### config.mk
export PLATFORM = asap7
export DESIGN_NAME = oam_dma_arbiter
export DESIGN_NICKNAME = d
export VERILOG_FILES = /design/src/rtl/oam_dma_arbiter.sv
export SDC_FILE = /design/constraint.sdc
export NUM_CORES = 1
export LEC_CHECK = 0
export ABC_AREA = 1
export BUFFER_PORTS_ARGS = -buffer_cell BUFx2_ASAP7_75t_R
export CORE_UTILIZATION = 40
export CORNER = TC
export CTS_BUF_LIST = BUFx8_ASAP7_75t_R
export DETAILED_ROUTE_END_ITERATION = 16
export HOLD_SLACK_MARGIN = 15.0
export PLACE_DENSITY_LB_ADDON = 0.15
export SYNTH_ARGS = -nofsm -noshare
export SYNTH_HDL_FRONTEND = slang
export SYNTH_SLANG_ARGS = --single-unit
### constraint.sdc
# times in ps, capacitances in fF
create_clock -name clock -period 250 [get_ports clock]
set_input_delay 50 -clock clock [delete_from_list [all_inputs] [get_ports clock]]
set_output_delay 50 -clock clock [all_outputs]
set_load 1 [all_outputs]
### src/rtl/oam_dma_arbiter.sv
// oam_dma_arbiter: shares the memory bus between the CPU and the sprite (OAM) DMA engine.
// A CPU write to DMA_REG_ADDR copies 256 bytes from page {data,8'h00} to OAM_DATA_ADDR
// while holding the CPU halted. Reads always land on get (parity 0) cycles.
// Optional: define OAMDMA_DEBUG_PORTS_EN to expose dma_busy, dma_index and dma_done.
module oam_dma_arbiter #(
    parameter logic [15:0] DMA_REG_ADDR  = 16'h4014,
    parameter logic [15:0] OAM_DATA_ADDR = 16'h2004
) (
    input  logic        clock,
    input  logic        reset,
    input  logic [15:0] cpu_addr,
    input  logic        cpu_rw,
    input  logic [7:0]  cpu_data_out,
    output logic        cpu_halt,
    output logic [15:0] mem_addr,
    output logic        mem_rw,
    output logic [7:0]  mem_data_out,
    input  logic [7:0]  mem_data_in,
`ifdef OAMDMA_DEBUG_PORTS_EN
    output logic        dma_busy,
    output logic [7:0]  dma_index,
    output logic        dma_done,
`endif
    output logic [7:0]  cpu_data_in
);

    typedef enum logic [2:0] {
        StIdle,
        StHalt,
        StAlign,
        StRead,
        StWrite
    } state_e;

    state_e      state_q, state_d;
    logic        parity_q;
    logic [7:0]  idx_q, idx_d;
    logic [7:0]  page_q, page_d;
    logic [7:0]  data_buf_q, data_buf_d;
    logic        cpu_halt_q, cpu_halt_d;
    logic        trigger;

    assign trigger     = !cpu_rw && (cpu_addr == DMA_REG_ADDR);
    assign cpu_halt    = cpu_halt_q;
    assign cpu_data_in = mem_data_in;

    // Get/put cycle tracking: parity 0 is a get (read) cycle.
    always_ff @(posedge clock) begin
        if (reset) begin
            parity_q <= 1'b0;
        end else begin
            parity_q <= ~parity_q;
        end
    end

    // State and DMA bookkeeping registers.
    always_ff @(posedge clock) begin
        if (reset) begin
            state_q    <= StIdle;
            idx_q      <= 8'h00;
            page_q     <= 8'h00;
            data_buf_q <= 8'h00;
            cpu_halt_q <= 1'b0;
        end else begin
            state_q    <= state_d;
            idx_q      <= idx_d;
            page_q     <= page_d;
            data_buf_q <= data_buf_d;
            cpu_halt_q <= cpu_halt_d;
        end
    end

    // Next-state logic and bus mux; IDLE is a pure passthrough of the CPU.
    always_comb begin
        state_d      = state_q;
        idx_d        = idx_q;
        page_d       = page_q;
        data_buf_d   = data_buf_q;
        cpu_halt_d   = cpu_halt_q;
        mem_addr     = cpu_addr;
        mem_rw       = cpu_rw;
        mem_data_out = cpu_data_out;

        unique case (state_q)
            StIdle: begin
                // The trigger write itself still reaches memory through the passthrough.
                if (trigger) begin
                    page_d     = cpu_data_out;
                    idx_d      = 8'h00;
                    cpu_halt_d = 1'b1;
                    state_d    = StHalt;
                end
            end
            StHalt: begin
                mem_rw       = 1'b1;
                mem_data_out = 8'h00;
                // Skip the alignment cycle when the next cycle is already a get cycle.
                state_d      = parity_q ? StRead : StAlign;
            end
            StAlign: begin
                mem_rw       = 1'b1;
                mem_data_out = 8'h00;
                state_d      = StRead;
            end
            StRead: begin
                mem_addr     = {page_q, idx_q};
                mem_rw       = 1'b1;
                mem_data_out = 8'h00;
                data_buf_d   = mem_data_in;
                state_d      = StWrite;
            end
            StWrite: begin
                mem_addr     = OAM_DATA_ADDR;
                mem_rw       = 1'b0;
                mem_data_out = data_buf_q;
                // idx wraps within the page; the page never carries.
                idx_d        = idx_q + 8'd1;
                if (idx_q == 8'hFF) begin
                    cpu_halt_d = 1'b0;
                    state_d    = StIdle;
                end else begin
                    state_d    = StRead;
                end
            end
            default: begin
                state_d = StIdle;
            end
        endcase
    end

`ifdef OAMDMA_DEBUG_PORTS_EN
    logic dma_done_q;

    // One-cycle pulse on the cycle after the final WRITE.
    always_ff @(posedge clock) begin
        if (reset) begin
            dma_done_q <= 1'b0;
        end else begin
            dma_done_q <= (state_q == StWrite) && (idx_q == 8'hFF);
        end
    end

    assign dma_busy  = (state_q != StIdle);
    assign dma_index = idx_q;
    assign dma_done  = dma_done_q;
`endif

endmodule

==> results of run 1 <==
==> routing by layer <==
layer	vias up	part of all wire
M2	1149	0.36
M6	0	0
M3	128	0.47
M7	-	0
M4	51	0.092
M5	0	0.075
M1	907	-
==> final cells by class <==
class | instances | area share
well taps | 60 | 0.0472
clock buffers | 6 | 0.0283
repair buffers | 98 | 0.233
multi-input cells | 137 | 0.415
flip-flops and latches | 29 | 0.228
inverters | 36 | 0.0465
clock inverters | 1 | 0.00118
==> worst reg2reg max path, delay by kind of cell (launching register included) <==
family	cells	stage delay, ps
flops	1	55
buf+inv	5	109
simple gates	3	44
compound gates	2	33
==> logic make-up after synthesis <==
family                    after synthesis  share of synthesized area
AOI/OAI and AO/OA                      70                      0.298
xor gates and xnor gates                4                     0.0237
buffers and inverters                  55                      0.127
DFF                                    29                      0.312
and+or+nand+nor                        63                      0.239
==> repair_timing <==
| action | CTS | global route |
|---|---|---|
| cloned | 1 | 0 |
| pin swaps | 19 | 11 |
| endpoints found under the setup margin | 33 | 41 |
| resized for setup | 33 | 1 |
| setup buffers | 7 | 2 |
==> power by group through the flow <==
stage | combinational, mW | sequential, mW | clock [mW]
after CTS | 0.0400 | 0.139 | 0.132
after floorplan | 0.0167 | 0.143 | 0
after global routing | 0.0415 | 0.138 | 0.138
after global placement | 0.0373 | 0.143 | 0
after detailed placement | 0.0373 | 0.143 | 0
final | 0.0394 | 0.139 | 0.131
==> placed cells by master, fill, tap and decap left out, drive strengths merged <==
cell	Yosys	final
OA211	9	9
AND2	12	12
OAI21	17	17
BUF	19	104
NAND2	9	9
NOR2	27	27
AO32	14	14
AOI21	12	12
OA21	2	2
AND3	1	1
XOR2	4	4
AO21	7	7
DFFHQN	29	29
AO22	8	8
OR3	10	10
AOI22	1	1
INV	36	37
NAND3	4	4
==> how the worst max path moves through the flow <==
stage / slack [ps] / cells past startpoint / to
floorplan: 2 / 5 / mem_addr[10]
global placement: -4 / 7 / mem_addr[4]
detailed placement: -8 / 7 / mem_addr[4]
CTS: -57 / 7 / mem_addr[4]
global route: -61 / 7 / mem_addr[5]
finish: -54 / 7 / mem_data_out[5]
==> flip-flops by register name (all words and copies together), names as in the netlist <==
signal	flops
parity_q	1
cpu_halt	1
state_q	3
data_buf_q	8
page_q	8
idx_q	8
==> metrics by stage <==
step,cell area [µm²],cells,setup WS [ps]
after floorplan,27.1,221,2.15
after global placement,34.1,350,-4.33
after detailed placement,34.1,350,-7.70
after CTS,36.7,365,-56.5
after global routing,37.0,367,-61.0
final,37.0,367,-53.6
==> reports/results.txt, run 1 <==
The checks that failed: setup timing. The worst hold path passes through 3 cells. The headroom to the max-slew limit was 0.808. The startpoint identified for the worst hold timing path is cpu_data_out[5].

For this design, the sink count on the clock tree is 29. The logs give 0.00324 V for the largest voltage drop on the vdd net and 0 for the number of maximum-capacitance violations. The final count of pins violating max slew was 0; the post-detailed-placement half-perimeter wirelength was 483 µm.

Synthesis handed over a netlist of 221 instances. The tightest hold path in the finished design has a slack of 28.4 ps. Yosys instantiated no cell more often than INVx1_ASAP7_75t_R. The clock tree synthesis step divided the H-tree into 2 levels. After detailed routing, the number of remaining DRC violations is 0. The number of CTS-inserted buffers came out at 5.

The part of the power in the clock network was 0.424. In this run the clock root is driven by a BUFx8_ASAP7_75t_R. The logs give 0 for the total congestion overflow after global routing and 0.0337 for the M4 track utilization from global routing.

The area occupied by multi-input gates is 15.4 µm², and the global-route wire length before repair is 977 µm. The register clock-pin slew on the reported worst setup and hold paths was 13 ps; the number of antenna repair diodes was 0. The run gives 0.312 as the share of synthesized area occupied by flip-flops and latches. On the critical path the largest part of the delay comes from buffers and inverters. In this run, distinct cell masters in the synthesized netlist total 28.

Count of buffering cells on the critical path with inverters included: 3. Once detail routing completed, the nets flagged for antenna violations numbered 0. The fraction of post-synthesis cell area in the top cell type by area works out to 0.312.

The critical path in this run is classified as reg -> out. Across the whole layout, storage elements account for 8.46 µm². The critical path startpoint is state_q[0]. Cell internal power was estimated by the tool at 0.242 mW.

The worst hold path terminates at page_q[5]. Wire length per cell: 1.68 µm. The async set or reset register ratio after synthesis came out at 0. The final period demand of the worst path is 304 ps, and the final worst-path setup slack is -53.6 ps. The floorplan step defined a die boundary enclosing 105 µm². The number of input and output port buffers inserted was 68. The logs give 0.561 for the final cell utilization of the core and 1.84 ps for the clock tree skew after final layout.

The core region is 66.0 µm². Setup violations remaining at the end of the flow were counted as 26. After routing, the total negative slack on setup checks comes to -1279 ps. The number of warnings issued by yosys was 1. The worst setup path is captured at an output port. The wire length reported by the detailed router is 617 µm. The routed wire length on M3 was 289 µm; the number of nets produced by synthesis was 256. For this design the ratio of total power to cell area is 8350 mW/mm². Y dimension of the die: 10.2 µm. Setup repair after global routing could not meet its margin everywhere. The share of cells above drive strength 1 was 0.472.

The most used routing layer in global routing is M2. The stage delay of the slowest cell on the critical path came out at 55 ps. The actual slew at the worst max-slew pin is 61.4 ps. The slowest stage of the critical path is the DFFHQNx1_ASAP7_75t_R cell. The switching fraction of total power works out to 0.216.

Dividing the synthesized area by the synthesized cell count gives 0.123 µm². First-pass iteration count of the detailed router: 4. The cell area that synthesis handed to floorplanning was 27.1 µm². The logs give 2260 for the number of global-route vias before repair and 2 for the maximum clock insertion buffer count.

Derived from the worst setup path, the maximum achievable clock frequency is 3.29 GHz. The tools report the type of origin of the critical path as a flop. For the number of buffers added to fix hold violations after cts, the log shows 0. In this run the critical register-to-register path is captured at state_q[0]. The relative contribution of sequential cells to total power was 0.448.

Summed over all cells, the static leakage comes to 38.1 nW. The tools report the number of filler instances in the final layout as 377. The reg-to-reg critical path startpoint was state_q[0].

The cell that appears most often on the critical path is BUFx3_ASAP7_75t_R. The run finished, with violations left. The synthesized design spends more area on one cell type than any other, namely DFFHQNx1_ASAP7_75t_R.

The total number of nets in the final design was 342. The proportion of power drawn by combinational gates is 0.127. Walking the worst path, the cells encountered are BUFx3 > NAND2x2 > BUFx3 > AND2x4 > NOR2x2 > AO22x1 > BUFx3. TritonCTS built the clock tree.

The tools report the final number of hold-violating endpoints as 0. Detailed routing inserted a total of 2235 vias. Routability-driven placement finished with a final weighted congestion of 0.542. The wire length on M2 came out at 223 µm. 69 I/O pins were placed. In the post-synthesis netlist, the biggest area contributors are DFFHQNx1_ASAP7_75t_R 31%, OAI21x1_ASAP7_75t_R 7.3%, NOR2x1_ASAP7_75t_R 7.1%. Along the worst path, the maximum fanout reaches 8.

The final worst-path cycle share is 1.21. The synthesized design contains 29 register bits. Power comes to 0.309 mW. The M3 capacity usage during global routing is 0.149.

The run gives 0.0766 as the aggregate global-route resource usage. The commonest cells after synthesis are 33 x INVx1_ASAP7_75t_R, 29 x DFFHQNx1_ASAP7_75t_R, 22 x NOR2x1_ASAP7_75t_R. For this run, the leading register cell type out of synthesis is DFFHQNx1_ASAP7_75t_R.

The largest net degree at the start of global routing is 19, and the synthesis-to-finish area growth is 36.6%. The horizontal die dimension was 10.2 µm. For this block, the initial DRC count from the detailed router was 36. The setup slack of the worst register-to-register path is -1 ps. The routed design uses 57 µm of M4 wire.

STA puts the critical path data required time at 200 ps. The arrival time reported for the critical path endpoint was 254 ps. The run gives 30 as the number of rows in the core area.

The class of the worst hold path was in -> reg. The analysis attributes to net switching a power of 0.0667 mW. Clock latency on the worst-skew pair, taken at its later pin, is 47 ps. The cell depth of the worst flop-to-flop path came out at 10.

The logs give 0.410 for the starting utilization of the core area and 0.156 for the global routing M2 resource utilization. Mean number of vias per cell: 6.09.
(Power assumes the default switching activity.)
==> run 2, diff against run 1 <==
--- a/config.mk
+++ b/config.mk
@@ -12,7 +12,7 @@
 export CTS_BUF_LIST = BUFx8_ASAP7_75t_R
 export DETAILED_ROUTE_END_ITERATION = 16
 export HOLD_SLACK_MARGIN = 15.0
-export PLACE_DENSITY_LB_ADDON = 0.15
+export PLACE_DENSITY = 0.65
 export SYNTH_ARGS = -nofsm -noshare
 export SYNTH_HDL_FRONTEND = slang
 export SYNTH_SLANG_ARGS = --single-unit
==> run 2 against run 1 <==
  * The run still ends with setup timing unresolved
  * First-iteration DRC count is 31% lower
  * Flip-flop and latch count stayed put
  * Clock power is 5% lower
  * Non-clock buffer count is 3 lower
  * Core utilization is 0.95 points lower
  * Cell count is 0.54% lower
  * Critical path depth stayed put
  * Setup slack worse by 3.4 ps
==> reports/results.txt, run 2 (same netlist as run 1, synthesis figures left out) <==
The flow ran to the end, but the final reports show violations. The checks that failed: setup timing. In the final layout, the registers with the most flip-flops are data_buf_q: 8 flops, idx_q: 8 flops, page_q: 8 flops.

The run gives 954 µm as the global-route wire length before repair. After the last flow step, the layout net total stands at 339. The aggregate global-route resource usage is 0.0738. The switching power of the nets is 0.0702 mW, and the cell depth of the worst flop-to-flop path is 9.

The leakage power came out at 36.3 nW. The clock tree skew after final layout was 1.62 ps; the number of CTS-inserted buffers was 5. The count of pins on the block boundary came out at 69. The logs give 0.717 for the headroom to the max-slew limit and 0 for the post-detailed-route count of antenna-violating nets.

The cell that appears most often on the critical path is NOR2x1_ASAP7_75t_R. The clock drives 29 sinks. For the final number of hold-violating endpoints, the log shows 0. In this run the worst setup path terminates at mem_addr[14]. The final worst-path setup slack came out at -57.0 ps. The most critical setup path has its startpoint at state_q[0]. The final cell utilization of the core is 0.551, and the number of input and output port buffers inserted is 68.

In the final layout, the multi-input gates occupy 15.3 µm². The worst-case IR drop observed on VDD is 0.00223 V. The part of the power in the clock network was 0.411. Setup violations remaining at the end of the flow were counted as 25. The relative contribution of sequential cells to total power came out at 0.458. STA classifies the critical path endpoint as an output port.

In this run the critical register-to-register path is launched from state_q[0]. Measured along the y axis, the die boundary spans 10.2 µm. The required time of the critical path is 200 ps, and the number of antenna repair diodes is 0. The number of placed instances, taps included was 350. The register clock-pin slew on the reported worst setup and hold paths works out to 14 ps. The synthesis-to-finish area growth came out at 34.3%. The count of unresolved DRC violations after routing was 0; the power per unit of standard cell area was 8320 mW/mm². In this run the number of H-tree levels came out at 2. For the maximum operating frequency, the log shows 3.26 GHz.

Entering global routing, the biggest net connects 19 pins. The worst register-to-register path ends at state_q[1]. The clock passes through at most 2 buffers. Dividing the detail-routed wire length by the instance count gives 1.62 µm. The run gives 2201 as the via count. Setup repair after global routing could not meet its margin everywhere. The congestion estimate from routability-driven global placement came to 0.532.

Dividing the detail-routed via count by the number of cells gives 6.03. The worst setup path is launched from a flop. The tool flagged a number of max-cap violations equal to 0. The top cell types in the final layout, fill and taps aside, are 45 x BUFx3_ASAP7_75t_R, 43 x BUFx2_ASAP7_75t_R, 32 x INVx1_ASAP7_75t_R, 29 x DFFHQNx1_ASAP7_75t_R, 21 x NOR2x1_ASAP7_75t_R. STA puts the critical path data arrival time at 257 ps. The number of filler instances in the final layout came out at 383.

For this block, the routed nets add up to 593 µm of wire. For the number of global-route vias before repair, the log shows 2185. The post-layout instance count excluding filler cells is 365, and the first-pass iteration count of the detailed router is 3. For the setup slack of the worst register-to-register path, the log shows 8 ps. For the pin with the worst max-slew slack, the measured transition is 90.4 ps.

The die covers 105 µm². The worst hold margin came out at 27.9 ps. The switching fraction of total power was 0.232; the horizontal die dimension was 10.2 µm. The final count of pins violating max slew came out at 0.

Critical path class: reg -> out. Walking the worst path, the cells encountered are INVx1 > NAND2x1 > NOR2x1 > NOR2x1 > BUFx6f > AO32x1 > BUFx3. In the final layout, flip-flops and latches occupy 8.46 µm². The logs give 0.232 mW for the internal power of the cells and 66.0 µm² for the area of the core.

Among all stages on the critical path, the largest delay is contributed by DFFHQNx1_ASAP7_75t_R. Hold repair after CTS inserted 0 buffers. OpenSTA, run right after detailed placement, puts the worst setup slack at -20.9 ps.

In this run the worst hold path is classified as in -> reg. The total overflow left after global routing is 0. The proportion of power drawn by combinational gates was 0.131. The final-layout setup total negative slack was -1281 ps; the insertion delay of the later-clocked pin in the worst-skew pair was 46 ps. The starting utilization of the core area is 0.410. The final period demand of the worst path is 307 ps, and the share of cells above drive strength 1 is 0.475. The run gives 25 as the DRC marker count from the first detailed-route iteration. TritonCTS built the clock tree. In this run the clock root is driven by a BUFx8_ASAP7_75t_R. Stage delay of the slowest cell on the critical path: 63 ps. The final worst-path cycle share was 1.23. Post-detailed-placement half-perimeter wirelength: 471 µm. Leaving out fill and tap cells, the most frequent cell in the layout is BUFx3_ASAP7_75t_R. The floorplan has 30 rows. The maximum fanout along the worst path was 16.
==> run 2: cell types whose count changed in the layout (fill, tap and decap cells not counted), sizes merged <==
cell | previous run | this run
INV | 37 | 39
BUF | 104 | 100
==> run 2: repair_timing <==
item	4_1_cts	5_1_grt
pin swaps	1	2
resized for setup	31	1
setup buffers	6	1
setup endpoints to repair	25	29
==> run 2: worst min-delay path by stage <==
stage,to,start,cells past startpoint
6_report,page_q[5],cpu_data_out[5],3
5_1_grt,page_q[2],cpu_data_out[2],3
4_1_cts,page_q[5],cpu_data_out[5],3
3_5_place_dp,parity_q,parity_q,2
3_3_place_gp,parity_q,parity_q,2
2_1_floorplan,parity_q,parity_q,2
==> run 2: power groups by stage <==
stage                     registers [mW]  clock network (mW)  logic, mW
after floorplan                    0.143                   0     0.0167
after global placement             0.143                   0     0.0375
after detailed placement           0.143                   0     0.0375
after CTS                          0.139               0.127     0.0403
after global routing               0.138               0.132     0.0418
final                              0.139               0.124     0.0397
==> run 2: metal layers <==
| layer | global-route usage | part of all wire | wire, µm | up-vias |
|---|---|---|---|---|
| M6 | 0 | 0 | 0 | 0 |
| M5 | 0.0292 | 0.061 | 36 | 0 |
| M3 | 0.144 | 0.46 | 275 | 130 |
| M7 | 0 | 0 | 0 | - |
| M4 | 0.0321 | 0.10 | 61 | 47 |
| M2 | 0.155 | 0.37 | 220 | 1122 |
| M1 | - | - | - | 902 |
==> run 2: per-stage QoR <==
stage | power [mW] | cell area [µm²]
2_1_floorplan | 0.159 | 27.1
3_3_place_gp | 0.180 | 34.1
3_5_place_dp | 0.180 | 34.1
4_1_cts | 0.306 | 36.3
5_1_grt | 0.312 | 36.4
6_report | 0.303 | 36.4
==> run 2: cell type report <==
| class | count | share of cell area |
|---|---|---|
| clock buffer | 5 | 0.0240 |
| multi-input combinational | 137 | 0.420 |
| clock inverter | 3 | 0.00561 |
| timing repair buffer | 95 | 0.222 |
| inverter | 36 | 0.0481 |
| sequential | 29 | 0.232 |
| tap | 60 | 0.0481 |
==> run 2: critical path, delay by kind of cell (launching register included) <==
kind / cells / cell delay, ps
buffers and inverters: 3 / 61
and+or+nand+nor: 3 / 52
AOI/OAI and AO/OA: 1 / 33
DFF: 1 / 63
